--- config.mk ---
export PLATFORM = ihp-sg13g2
export DESIGN_NAME = pool_row_packer
export DESIGN_NICKNAME = d
export VERILOG_FILES = /design/src/rtl/pool_row_packer.sv
export SDC_FILE = /design/constraint.sdc
export NUM_CORES = 1
export LEC_CHECK = 0
export BUFFER_PORTS_ARGS = -buffer_cell sg13g2_buf_2
export CAP_MARGIN = 0
export CORE_UTILIZATION = 55
export CTS_BUF_LIST = sg13g2_buf_8
export DETAILED_ROUTE_END_ITERATION = 7
export GPL_ROUTABILITY_DRIVEN = 0
export PLACE_DENSITY = 0.78
export SLEW_MARGIN = 20
export SYNTH_ARGS = -nofsm -noshare
export SYNTH_HDL_FRONTEND = slang
export SYNTH_SLANG_ARGS = --single-unit
--- constraint.sdc ---
create_clock -name clk -period 2.3 [get_ports clk]
set_input_delay 0.115 -clock clk [delete_from_list [all_inputs] [get_ports clk]]
set_output_delay 0.115 -clock clk [all_outputs]
set_load 0.01 [all_outputs]
--- src/rtl/pool_row_packer.sv ---
// rtl/pool_row_packer.sv - 2x2/stride-2 max pooling with per-lane word packing into next-layer FIFOs
//
// Purpose: consumes a raster-order pixel stream (one pixel per lane per beat),
// max-pools 2x2 windows, packs IW pooled pixels per lane into one word and
// writes it to the next layer's input FIFOs under prog_full back-pressure.
//
// Ports:
//   clk, rstn            clock, synchronous active-low reset
//   in_valid/in_ready    input beat handshake
//   in_data              one pixel per lane, lane l at [l*DATA_WIDTH +: DATA_WIDTH]
//   out_wren/out_din     write strobe and packed word (lane l slot k at (l*IW+k)*DATA_WIDTH)
//   out_full             OR of downstream prog_full
//   row_done/frame_done  pulses after the last word of a pooled row / frame
module pool_row_packer #(
    parameter int DATA_WIDTH = 8,
    parameter int LANES      = 3,
    parameter int IW         = 7,
    parameter int ROW_LEN    = 50,
    parameter int NUM_ROWS   = 50
) (
    input  logic                             clk,
    input  logic                             rstn,
    input  logic                             in_valid,
    output logic                             in_ready,
    input  logic [LANES*DATA_WIDTH-1:0]      in_data,
    output logic                             out_wren,
    output logic [LANES*IW*DATA_WIDTH-1:0]   out_din,
    input  logic                             out_full,
    output logic                             row_done,
    output logic                             frame_done
);

    localparam int HALF   = ROW_LEN / 2;
    localparam int COL_W  = $clog2(ROW_LEN);
    localparam int ROW_W  = $clog2(NUM_ROWS);
    localparam int P_W    = $clog2(IW);
    localparam int WORD_W = LANES * IW * DATA_WIDTH;

    typedef enum logic [1:0] {S_EVEN, S_ODD, S_FLUSH, S_HOLD} state_t;

    state_t                          state_q, state_d;
    logic [COL_W-1:0]                col_q;
    logic [ROW_W-1:0]                row_q;
    logic [P_W-1:0]                  p_q;
    logic [LANES*DATA_WIDTH-1:0]     h_q;
    logic [WORD_W-1:0]               pack_q;
    logic [WORD_W-1:0]               out_din_q;
    logic                            pend_q;
    logic                            pend_last_q;
    logic                            pend_frame_q;
    logic                            row_done_q;
    logic                            frame_done_q;
    logic [DATA_WIDTH-1:0]           lb_q [LANES][HALF];

    logic [DATA_WIDTH-1:0]           hmax   [LANES];
    logic [DATA_WIDTH-1:0]           pooled [LANES];
    logic [WORD_W-1:0]               word_ins;
    logic [COL_W-2:0]                lb_idx;
    logic                            accept;
    logic                            col_last;
    logic                            row_last;
    logic                            p_last;
    logic                            odd_beat;
    logic                            word_done;
    logic                            write_now;
    logic                            stalled;

    assign lb_idx    = col_q[COL_W-1:1];
    assign col_last  = (col_q == COL_W'(ROW_LEN - 1));
    assign row_last  = (row_q == ROW_W'(NUM_ROWS - 1));
    assign p_last    = (p_q == P_W'(IW - 1));
    // A pending word that cannot be written this cycle blocks input immediately,
    // before the registered state has reached S_HOLD.
    assign stalled   = pend_q & out_full;
    assign in_ready  = rstn & ((state_q == S_EVEN) | (state_q == S_ODD)) & ~stalled;
    assign accept    = in_valid & in_ready;
    assign odd_beat  = accept & (state_q == S_ODD) & col_q[0];
    assign word_done = odd_beat & (p_last | col_last);
    assign write_now = pend_q & ~out_full;

    assign out_wren   = rstn & write_now;
    assign out_din    = out_din_q;
    assign row_done   = row_done_q;
    assign frame_done = frame_done_q;

    for (genvar g = 0; g < LANES; g++) begin : g_lane
        logic [DATA_WIDTH-1:0] pix;
        logic [DATA_WIDTH-1:0] hreg;
        logic [DATA_WIDTH-1:0] lb_rd;
        assign pix       = in_data[g*DATA_WIDTH +: DATA_WIDTH];
        assign hreg      = h_q[g*DATA_WIDTH +: DATA_WIDTH];
        assign lb_rd     = lb_q[g][lb_idx];
        assign hmax[g]   = (hreg > pix) ? hreg : pix;
        assign pooled[g] = (hmax[g] > lb_rd) ? hmax[g] : lb_rd;

        // Even rows park the horizontal max; the odd row reads it back.
        always_ff @(posedge clk) begin
            if (accept && state_q == S_EVEN && col_q[0]) begin
                lb_q[g][lb_idx] <= hmax[g];
            end
        end
    end

    always_comb begin
        word_ins = pack_q;
        for (int l = 0; l < LANES; l++) begin
            word_ins[(l*IW + int'(p_q))*DATA_WIDTH +: DATA_WIDTH] = pooled[l];
        end
    end

    always_comb begin
        state_d = state_q;
        case (state_q)
            S_EVEN: begin
                if (stalled) state_d = S_HOLD;
                else if (accept && col_last) state_d = S_ODD;
            end
            S_ODD: begin
                if (stalled) state_d = S_HOLD;
                else if (accept && col_last) state_d = p_last ? S_EVEN : S_FLUSH;
            end
            S_FLUSH: begin
                state_d = out_full ? S_HOLD : S_EVEN;
            end
            S_HOLD: begin
                // Row counter has already advanced past a finished row, so its
                // parity tells us where to resume.
                if (!out_full) state_d = row_q[0] ? S_ODD : S_EVEN;
            end
            default: state_d = S_EVEN;
        endcase
    end

    always_ff @(posedge clk) begin
        if (!rstn) begin
            state_q      <= S_EVEN;
            col_q        <= '0;
            row_q        <= '0;
            p_q          <= '0;
            h_q          <= '0;
            pack_q       <= '0;
            out_din_q    <= '0;
            pend_q       <= 1'b0;
            pend_last_q  <= 1'b0;
            pend_frame_q <= 1'b0;
            row_done_q   <= 1'b0;
            frame_done_q <= 1'b0;
        end else begin
            state_q      <= state_d;
            row_done_q   <= write_now & pend_last_q;
            frame_done_q <= write_now & pend_frame_q;
            if (write_now) pend_q <= 1'b0;

            if (accept) begin
                if (!col_q[0]) h_q <= in_data;
                if (col_last) begin
                    col_q <= '0;
                    row_q <= row_last ? '0 : row_q + ROW_W'(1);
                end else begin
                    col_q <= col_q + COL_W'(1);
                end
            end

            if (word_done) begin
                out_din_q    <= word_ins;
                pend_q       <= 1'b1;
                pend_last_q  <= col_last;
                pend_frame_q <= col_last & row_last;
                pack_q       <= '0;
                p_q          <= '0;
            end else if (odd_beat) begin
                pack_q <= word_ins;
                p_q    <= p_q + P_W'(1);
            end
        end
    end

endmodule

==> impl_metrics.csv, run 1 <==
group,metric,value,unit
status,status,"complete, but fails checks",
status,violations,"max-fanout violations, negative setup slack",
clock_network,cts.htree.levels,5,
worst_setup_path,required,2.62,ns
die,io_pins,200,
clock_network,clk_pin_slew,0.03,ns
die,dieHeight,435,um
die,fp.dieW,435,um
place,dp_hpwl,158000,um
worst_setup_path,cp_max_fo,8,
clock_network,clock_sinks,982,
sta,period_minus_slack,2.72,ns
finish,drive_above_1_share,15.9,%
global_route,antenna_found_initial,0,
clock_network,cts_max_path_buffers,4,
sta,fin_ws,-0.417,ns
global_route,grtUsageTotal,13.8,%
route,vias,42300,
clock_network,cts.root.buffer_cell,"buf_8",
logic_synthesis,syn_inst,4932,
worst_setup_path,ff2ff_path_depth,21,
route,drtIter0Drc,3093,
worst_hold_path,hold_class,"input port to flop",
route,wl_per_cell,30.7,um
die,core,159000,um^2
finish,area.growth.synth_to_final,24.3,%
route,drt_pass1_iterations,5,
worst_hold_path,min_delay_path_depth,7,
place,io_buffers,199,
sta,clock_skew,0.0182,ns
power_and_ir_drop,p_leak,3870,nW
sta,drv_fanout,1,
worst_setup_path,arrival,3.04,ns
die,initial_core_util,55.5,%
route,wl,210000,um
worst_setup_path,startpoint,"col_q[2]",
finish,design_area,109000,um^2
logic_synthesis,synth_flop_cell,"dfrbpq_1",
logic_synthesis,avgSynthCellArea,17.9,um^2
route,drc,0,
worst_setup_path,cp-end-kind,"flop",
sta,maxSlewViolCount,0,
power_and_ir_drop,ir_worst_vdd,7.01,mV
global_route,grt_overflow,0,
finish,fin_nets,6856,
power_and_ir_drop,finalPower,38.9,mW
sta,relSlewSlack,79.1,%
route,routed_via_density,6.19,
sta,period_share,118,%
sta,final-hold-violation-count,0,
place,dp_cells,6514,
finish,n_fill_cell,6933,
logic_synthesis,synthDistinctLibCells,39,
finish,antennaDiodeCount,0,
worst_setup_path,crit_type,"flop to flop",
finish,multi_input_area,34800,um^2
worst_hold_path,worstHoldStart,"in_data[18]",
clock_network,clk_latency,0.45,ns
worst_setup_path,reg2reg_from,"col_q[2]",
sta,max_freq,368,MHz
die,dieArea,189000,um^2
sta,setup_viol,255,
logic_synthesis,yosysSeqAreaShare,54.6,%
power_and_ir_drop,p_per_area,355,nW/um^2
route,ant_nets,0,
logic_synthesis,ys_ff_latch,982,
global_route,grt_first_pass_wirelength,309000,um
finish,final-instance-count-excl-fill,6832,
sta,tns,-81.36,ns
clock_network,cts_tree,"built",
finish,seq_area,48100,um^2
global_route,grt_pass1_vias,41300,
logic_synthesis,synth-warning-count,2,
sta,rsz0062_at_grt,"true",
die,floorplan.rows,105,
place,dpl_cell_area,101000,um^2
flow_run,max_cap_viol_count,0,
logic_synthesis,syn_area,88100,um^2
sta,tightest_slew,0.524,ns
clock_network,cts_buffers,172,
worst_setup_path,cp-start-kind,"flop",
die,n_tap_cell,0,
global_route,grt_max_degree,17,
-- per-layer routing --
layer	vias to the layer above	track usage [%]	routed length [um]
Metal4	48	0.833	14000
Metal5	-	0.0287	501
Metal2	19900	33.4	104000
Metal3	1831	21.9	91200
Metal1	20600	-	-
-- timing repair --
item | CTS | global route
endpoints found under the setup margin | 286 | 371
setup buffers | 70 | 58
pin swaps | 134 | 163
gates resized for setup | 208 | 220
hold buffers | 18 | 3
hold endpoints to repair | 26 | 3
-- cell usage after synthesis, types with 3 or more instances --
cell      instances  share of area [%]
nor3_2            7               0.13
xor2_1            8               0.13
and4_1           10               0.16
buf_8            61                1.6
nor2b_1          34               0.35
or2_1            13               0.13
nor4_2            3              0.074
mux4_1          127                5.5
nor2_2            3              0.037
inv_1            60               0.37
a21oi_1         615                6.3
nor4_1           10               0.12
nand3_1         184                1.9
dfrbpq_1        982                 55
a22oi_1          80               0.99
nor2_1          498                4.1
nand3b_1          9               0.13
nand4_1          31               0.38
a21oi_2           4              0.066
o21ai_1         532                5.5
buf_16            3               0.15
nand2_1         622                5.1
and3_1           22               0.32
and2_1          152                1.6
or3_1             6              0.087
buf_4            51               0.84
nor3_1           41               0.42
buf_2           124                1.3
or4_1             7               0.12
nand2b_1         48               0.49
xnor2_1          14               0.23
a21o_1           17               0.25
buf_1           382                3.1
a221oi_1         38               0.63
mux2_1          130                2.7
-- power breakdown --
part / switching [mW] / internal, mW / total [mW]
registers: 0.0726 / 23.3 / 23.4
clock network: 4.48 / 5.68 / 10.2
logic: 2.75 / 2.56 / 5.32
-- layout make-up --
class / count / share of cell area (%)
sequential: 982 / 43.9
inverter: 60 / 0.302
tie: 982 / 6.51
timing repair buffer: 1362 / 13.7
clock buffer: 177 / 3.81
multi-input combinational: 3268 / 31.8
clock inverter: 1 / 0.00663
-- cell families after synthesis --
family          count (synthesis)  share of synthesized area (%)
simple gates                 1702                           15.7
mux                           257                           8.17
xor+xnor                       22                          0.363
flops                         982                           54.6
other cells                     1                        0.00824
compound gates               1287                           13.8
buf+inv                       681                           7.42
-- per-stage QoR --
step / utilization [%] / setup slack [ns] / hold WS, ns
detailed placement: 63.8 / -0.600 / 0.264
CTS: 67.9 / -0.319 / 0.000740
finish: 69.0 / -0.417 / 0.0701
global placement: 63.8 / -0.533 / 0.262
floorplan: - / -0.0317 / 0.253
global route: 69.0 / -0.548 / -0.0202
-- state kept, by name, summed over array words and instances, names as in the netlist, 2 cells and up --
| name | flops |
|---|---|
| lb_q | 600 |
| out_din | 168 |
| pack_q | 168 |
| state_q | 2 |
| p_q | 3 |
| row_q | 6 |
| col_q | 6 |
| h_q | 24 |
-- final timing paths --
| check | endpoint | slack, ns |
|---|---|---|
| hold reg to reg | pack_q[166] | 0.27 |
| hold / removal | h_q[18] | 0.07 |
| setup / recovery | out_din[40] | -0.42 |
| setup reg to reg | out_din[40] | -0.42 |
-- critical path, stage by stage, from the launching register on --
cell	delay, ns
dfrbpq_2	0.23
buf_16	0.11
buf_16	0.08
buf_16	0.06
mux2_1	0.17
mux4_1	0.23
nand2_2	0.04
nand4_1	0.18
buf_4	0.15
nand3b_1	0.17
buf_2	0.12
buf_2	0.08
buf_2	0.08
and3_2	0.11
buf_1	0.07
o21ai_1	0.04
nand4_1	0.17
nor2_2	0.16
buf_8	0.13
buf_1	0.08
a21oi_2	0.06
o21ai_1	0.08
-- cell usage in the layout (no fill, tap or decap), types with 5 or more instances in the layout --
master and count:
and3_1 19, and2_1 146, nand3b_1 9, and4_1 7, mux2_1 125, nor2_1 473
a21o_1 14, buf_16 41, a21oi_1 470, tiehi 982, buf_1 743, nor2b_1 32
nor3_2 25, nand2b_1 48, nand2_2 72, buf_2 363, nand3_1 184, or2_1 13
and2_2 7, a22oi_1 80, or3_1 6, nor4_1 8, mux4_1 127, buf_8 316
xor2_1 8, xnor2_1 14, dlygate4sd3_1 21, o21ai_1 532, nor2_2 28, a21oi_2 149
nand4_1 31, or4_1 7, buf_4 55, a221oi_1 38, nor3_1 23, nor4_2 5
mux2_2 5, inv_1 58, nand2_1 551, dfrbpq_1 979
Power figures use the tool's default switching activity.
==> run 2: changes to the inputs <==
- CTS_BUF_LIST: sg13g2_buf_8 -> default
- CTS_CLUSTER_DIAMETER: default -> 30
==> impl_metrics.csv, run 2 (synthesis gave the netlist of run 1 again) <==
group,metric,value,unit
status,status,"complete, but fails checks",
status,violations,"max-fanout violations, negative setup slack",
worst_setup_path,arrival,3.43,ns
sta,fin_ws,-0.855,ns
global_route,grt_pass1_vias,48400,
die,io_pins,200,
die,n_tap_cell,0,
clock_network,clk_pin_slew,0.03,ns
worst_setup_path,cp_max_fo,8,
die,dieHeight,435,um
finish,fin_nets,7069,
power_and_ir_drop,ir_worst_vdd,11.2,mV
sta,final-hold-violation-count,0,
finish,largest_register,"lb_q",
route,vias,54900,
place,dp_cells,6514,
finish,layout_common_cells,"982 x tiehi, 979 x dfrbpq_1, 733 x buf_1",
global_route,grtUsageTotal,19.3,%
die,floorplan.rows,105,
clock_network,cts_buffers,342,
flow_run,max_cap_viol_count,0,
worst_hold_path,min_delay_path_depth,6,
sta,setup_viol,443,
sta,maxSlewViolCount,0,
worst_setup_path,rrSetupSlack,-0.85,ns
sta,tightest_slew,0.696,ns
finish,drive_above_1_share,20.3,%
route,routed_via_density,7.61,
clock_network,clock_sinks,982,
finish,largest_reg_flops,600,
sta,fin_hold_ws,0.0830,ns
power_and_ir_drop,p_leak,3570,nW
sta,period_minus_slack,3.15,ns
worst_setup_path,startpoint,"col_q[5]",
route,drt_pass1_iterations,5,
worst_setup_path,cp-end-kind,"flop",
global_route,grt_first_pass_wirelength,417000,um
route,drtIter0Drc,7780,
die,fp.dieW,435,um
clock_network,cts.htree.levels,6,
sta,max_freq,317,MHz
finish,layout_commonest_cell,"tiehi",
worst_setup_path,required,2.58,ns
route,wl_per_cell,45.9,um
worst_setup_path,ff2ff_path_depth,21,
global_route,grt_overflow,0,
route,wl,331000,um
die,dieArea,189000,um^2
sta,relSlewSlack,72.3,%
place,dp_hpwl,158000,um
place,io_buffers,199,
finish,n_fill_cell,4720,
clock_network,cts_max_path_buffers,4,
global_route,grt_max_degree,17,
sta,period_share,137,%
die,initial_core_util,55.5,%
power_and_ir_drop,finalPower,63.4,mW
worst_setup_path,reg2reg_from,"col_q[5]",
die,core,159000,um^2
sta,tns,-176.26,ns
global_route,antenna_found_initial,0,
worst_setup_path,cp-start-kind,"flop",
worst_hold_path,hold_class,"input port to flop",
worst_hold_path,worstHoldStart,"in_data[6]",
worst_hold_path,min_to,"h_q[6]",
sta,clock_skew,0.0281,ns
sta,rsz0062_at_grt,"true",
clock_network,cts.root.buffer_cell,"buf_16",
clock_network,cts_tree,"built",
route,ant_nets,0,
finish,final-instance-count-excl-fill,7219,
worst_setup_path,crit_type,"flop to flop",
route,drc,0,
finish,final_util,78.5,%
sta,drv_fanout,1,
clock_network,clk_latency,0.44,ns
worst_setup_path,reg2reg_to,"pack_q[115]",
finish,area.growth.synth_to_final,41.5,%
power_and_ir_drop,p_per_area,509,nW/um^2
## run 2: cell count changes in the layout (fill, tap and decap cells not counted), moves of 53 or more
cell	before	now
inv_2	3	56
inv_1	58	111
buf_8	316	197
buf_16	41	411
## run 2: worst max-delay path, stage by stage, from the launching register on
cell      delay [ns]
dfrbpq_1        0.30
nand3b_1        0.21
nor3_2          0.21
buf_8           0.15
buf_8           0.08
nand2_1         0.07
nand4_1         0.09
a221oi_1        0.08
buf_2           0.15
nand2b_2        0.14
buf_1           0.09
buf_1           0.08
and3_1          0.09
a221oi_1        0.27
buf_1           0.14
a21oi_2         0.07
buf_2           0.12
buf_2           0.09
o21ai_1         0.15
and3_1          0.18
buf_1           0.11
a21oi_1         0.14
## run 2: how the worst max path moves through the flow
stage	endpoint	slack, ns	cells after the start
global placement	out_din[120]	-0.53	18
detailed placement	out_din[128]	-0.60	18
finish	pack_q[115]	-0.85	21
global route	pack_q[60]	-0.84	18
floorplan	pack_q[116]	-0.03	20
CTS	pack_q[114]	-0.40	16
## run 2: power by group
| group | internal [mW] | switching, mW | total [mW] |
|---|---|---|---|
| Combinational | 2.88 | 3.48 | 6.35 |
| Sequential | 23.4 | 0.104 | 23.5 |
| Clock | 24.2 | 9.39 | 33.6 |
| Total | 50.5 | 13.0 | 63.4 |
## run 2: repair_timing
| action | in CTS | in global routing |
|---|---|---|
| gates resized for setup | 328 | 232 |
| hold buffers | 13 | 0 |
| pin swaps | 188 | 128 |
| setup buffers | 89 | 94 |
| endpoints found under the hold margin | 20 | 0 |
| endpoints found under the setup margin | 304 | 834 |
## run 2: layer usage
layer	part of all wire [%]	GRT usage, %	wire length, um	vias up
Metal2	42	48.1	139000	26000
Metal3	35	25.4	117000	7111
Metal5	1.0	0.373	3420	-
Metal1	-	-	-	21200
Metal4	22	5.94	72100	511
## run 2: metrics by stage
stage / setup WS, ns / cell area, um^2
detailed placement: -0.600 / 101000
global placement: -0.533 / 101000
finish: -0.855 / 125000
CTS: -0.400 / 123000
floorplan: -0.0317 / 95500
global route: -0.840 / 125000
## run 2: cell type report
| cell class | count | area, um^2 | share of cell area [%] |
|---|---|---|---|
| inverters | 60 | 328 | 0.263 |
| repair buffers | 1405 | 16000 | 12.9 |
| tie cells | 982 | 7130 | 5.72 |
| flip-flops and latches | 982 | 48100 | 38.6 |
| diodes | 1 | 5.44 | 0.00437 |
| clock inverters | 124 | 867 | 0.696 |
| clock buffers | 397 | 17200 | 13.8 |
| multi-input cells | 3268 | 34900 | 28.0 |
==> run 3: changes to the inputs <==
- PLACE_DENSITY: 0.78 -> 0.75
- clock period: 2.3 -> 3.1 ns (I/O delays scaled with it)
==> impl_metrics.csv, run 3 (synthesis gave the netlist of run 1 again) <==
group,metric,value,unit
finish,design_area,118000,um^2
power_and_ir_drop,p_per_area,395,nW/um^2
route,wl_per_cell,31.8,um
global_route,grt_overflow,0,
worst_setup_path,crit_type,"flop to flop",
place,dp_hpwl,150000,um
sta,drv_fanout,1,
global_route,grt_pass1_vias,41800,
finish,layout_commonest_cell,"tiehi",
route,drc,0,
finish,largest_reg_flops,600,
die,floorplan.rows,105,
power_and_ir_drop,p_leak,3690,nW
sta,tightest_slew,0.643,ns
finish,area.growth.synth_to_final,33.5,%
route,vias,42600,
status,violations,"max-fanout violations",
route,dr_wl_metal3,92100,um
die,io_pins,200,
die,dieHeight,435,um
clock_network,clk_latency,0.42,ns
power_and_ir_drop,clockPowerShare,57.2,%
sta,period_minus_slack,3.04,ns
route,routed_via_density,6.23,
finish,drive_above_1_share,13.5,%
power_and_ir_drop,p_sw_share,17.9,%
worst_hold_path,min_to,"h_q[5]",
die,dieArea,189000,um^2
clock_network,cts.root.buffer_cell,"buf_16",
die,initial_core_util,55.5,%
worst_setup_path,required,3.38,ns
flow_run,max_cap_viol_count,0,
sta,maxSlewViolCount,0,
place,dp_cells,6208,
die,core,159000,um^2
place,io_buffers,199,
power_and_ir_drop,switching_power,8.31,mW
route,drt_pass1_iterations,5,
clock_network,cts_tree,"built",
sta,fin_ws,0.0619,ns
finish,layout_common_cells,"982 x tiehi, 980 x dfrbpq_1, 622 x nand2_1",
global_route,antenna_found_initial,0,
worst_hold_path,min_delay_path_depth,3,
clock_network,clock_sinks,982,
finish,largest_register,"lb_q",
die,fp.dieW,435,um
worst_setup_path,cp-start-kind,"flop",
clock_network,cts.htree.levels,6,
route,wl,218000,um
die,n_tap_cell,0,
sta,period_share,98.0,%
status,status,"complete, but fails checks",
worst_setup_path,startpoint,"col_q[3]",
power_and_ir_drop,internal_power,38.2,mW
sta,max_freq,329,MHz
power_and_ir_drop,pwr-share-seq,37.5,%
finish,final-instance-count-excl-fill,6841,
clock_network,cts_buffers,354,
route,drtIter0Drc,3548,
sta,clock_skew,0.0164,ns
route,ant_nets,0,
finish,n_fill_cell,6039,
place,dpl_cell_area,96800,um^2
global_route,grt_first_pass_wirelength,322000,um
sta,final-hold-violation-count,0,
power_and_ir_drop,finalPower,46.5,mW
place,pre_cts_ws,-0.0817,ns
power_and_ir_drop,comb_power_share,5.3,%
clock_network,cts_max_path_buffers,4,
worst_setup_path,reg2reg_to,"out_din[57]",
global_route,grtUsageTotal,14.5,%
worst_setup_path,arrival,3.32,ns
sta,setup_viol,0,
worst_setup_path,ff2ff_path_depth,18,
worst_setup_path,cp-end-kind,"flop",
power_and_ir_drop,ir_worst_vdd,11.9,mV
route,wl_metal4,14100,um
worst_setup_path,cp_max_fo,7,
worst_setup_path,reg2reg_from,"col_q[3]",
worst_setup_path,rrSetupSlack,0.06,ns
sta,rsz0062_at_grt,"true",
clock_network,clk_pin_slew,0.02,ns
finish,antennaDiodeCount,0,
finish,fin_nets,6638,
worst_hold_path,hold_class,"input port to flop",
sta,relSlewSlack,74.4,%
worst_hold_path,worstHoldStart,"in_data[5]",
global_route,grt_max_degree,17,
route,wl_metal2,111000,um
-- run 3: cell types whose count changed in the layout (fill, tap and decap cells not counted), moves of 72 or more --
cell and delta:
nand2_1 +72, buf_1 -159, a21oi_2 -161, buf_8 -131, nand2_2 -72, a21oi_1 +161
-- run 3: what timing repair did --
action / in CTS / in global routing
setup buffers: 6 / 15
endpoints found under the hold margin: 30 / 0
resized for setup: 6 / 14
hold buffers: 25 / 0
setup endpoints to repair: 50 / 228
pin swaps: 3 / 8
-- run 3: worst max path at each step --
stage / end / cells after the start / slack (ns)
after CTS: out_din[57] / 16 / 0.001
after detailed placement: out_din[18] / 15 / -0.08
after global placement: out_din[50] / 15 / 0.02
after floorplan: pack_q[116] / 18 / 0.67
after global routing: out_din[94] / 17 / 0.003
final: out_din[57] / 18 / 0.06
-- run 3: critical path: stages, from the launching register on --
cell	delay (ns)
dfrbpq_1	0.25
buf_1	0.20
buf_1	0.21
nand2b_1	0.15
nor2_1	0.05
nor4_1	0.22
nand3_1	0.17
nand4_1	0.09
buf_4	0.12
xor2_1	0.10
nand4_1	0.18
o21ai_1	0.21
a21o_1	0.23
buf_2	0.13
a21oi_1	0.07
buf_4	0.11
buf_1	0.11
o21ai_1	0.15
a22oi_1	0.12
-- run 3: routing by layer --
metal / share of wire, % / track usage [%]
Metal2: 51 / 35.7
Metal3: 42 / 22.3
Metal4: 6.5 / 1.01
Metal5: 0.37 / 0.0556
-- run 3: cell type report --
class / instances / area (um^2) / share of cell area, %
flip-flops and latches: 982 / 48100 / 40.9
tie cells: 982 / 7130 / 6.06
clock inverters: 145 / 1010 / 0.855
multi-input cells: 3268 / 33500 / 28.5
clock buffers: 442 / 19200 / 16.3
repair buffers: 962 / 8410 / 7.15
inverters: 60 / 327 / 0.278
-- run 3: power by group through the flow --
stage / combinational, mW / clock (mW) / sequential, mW
after floorplan: 1.80 / 0 / 17.5
after global placement: 2.16 / 0 / 17.5
after detailed placement: 2.20 / 0 / 17.5
after CTS: 2.29 / 26.5 / 17.4
after global routing: 2.64 / 27.2 / 17.4
final: 2.45 / 26.6 / 17.4
-- run 3: through the flow --
stage | utilization (%) | hold WS, ns | setup TNS, ns
global route | 74.1 | 0.0000981 | 0
global placement | 61.0 | 0.262 | 0
floorplan | - | 0.253 | 0
finish | 74.1 | 0.0807 | 0
detailed placement | 61.0 | 0.263 | -0.455
CTS | 74.0 | 0.0197 | 0
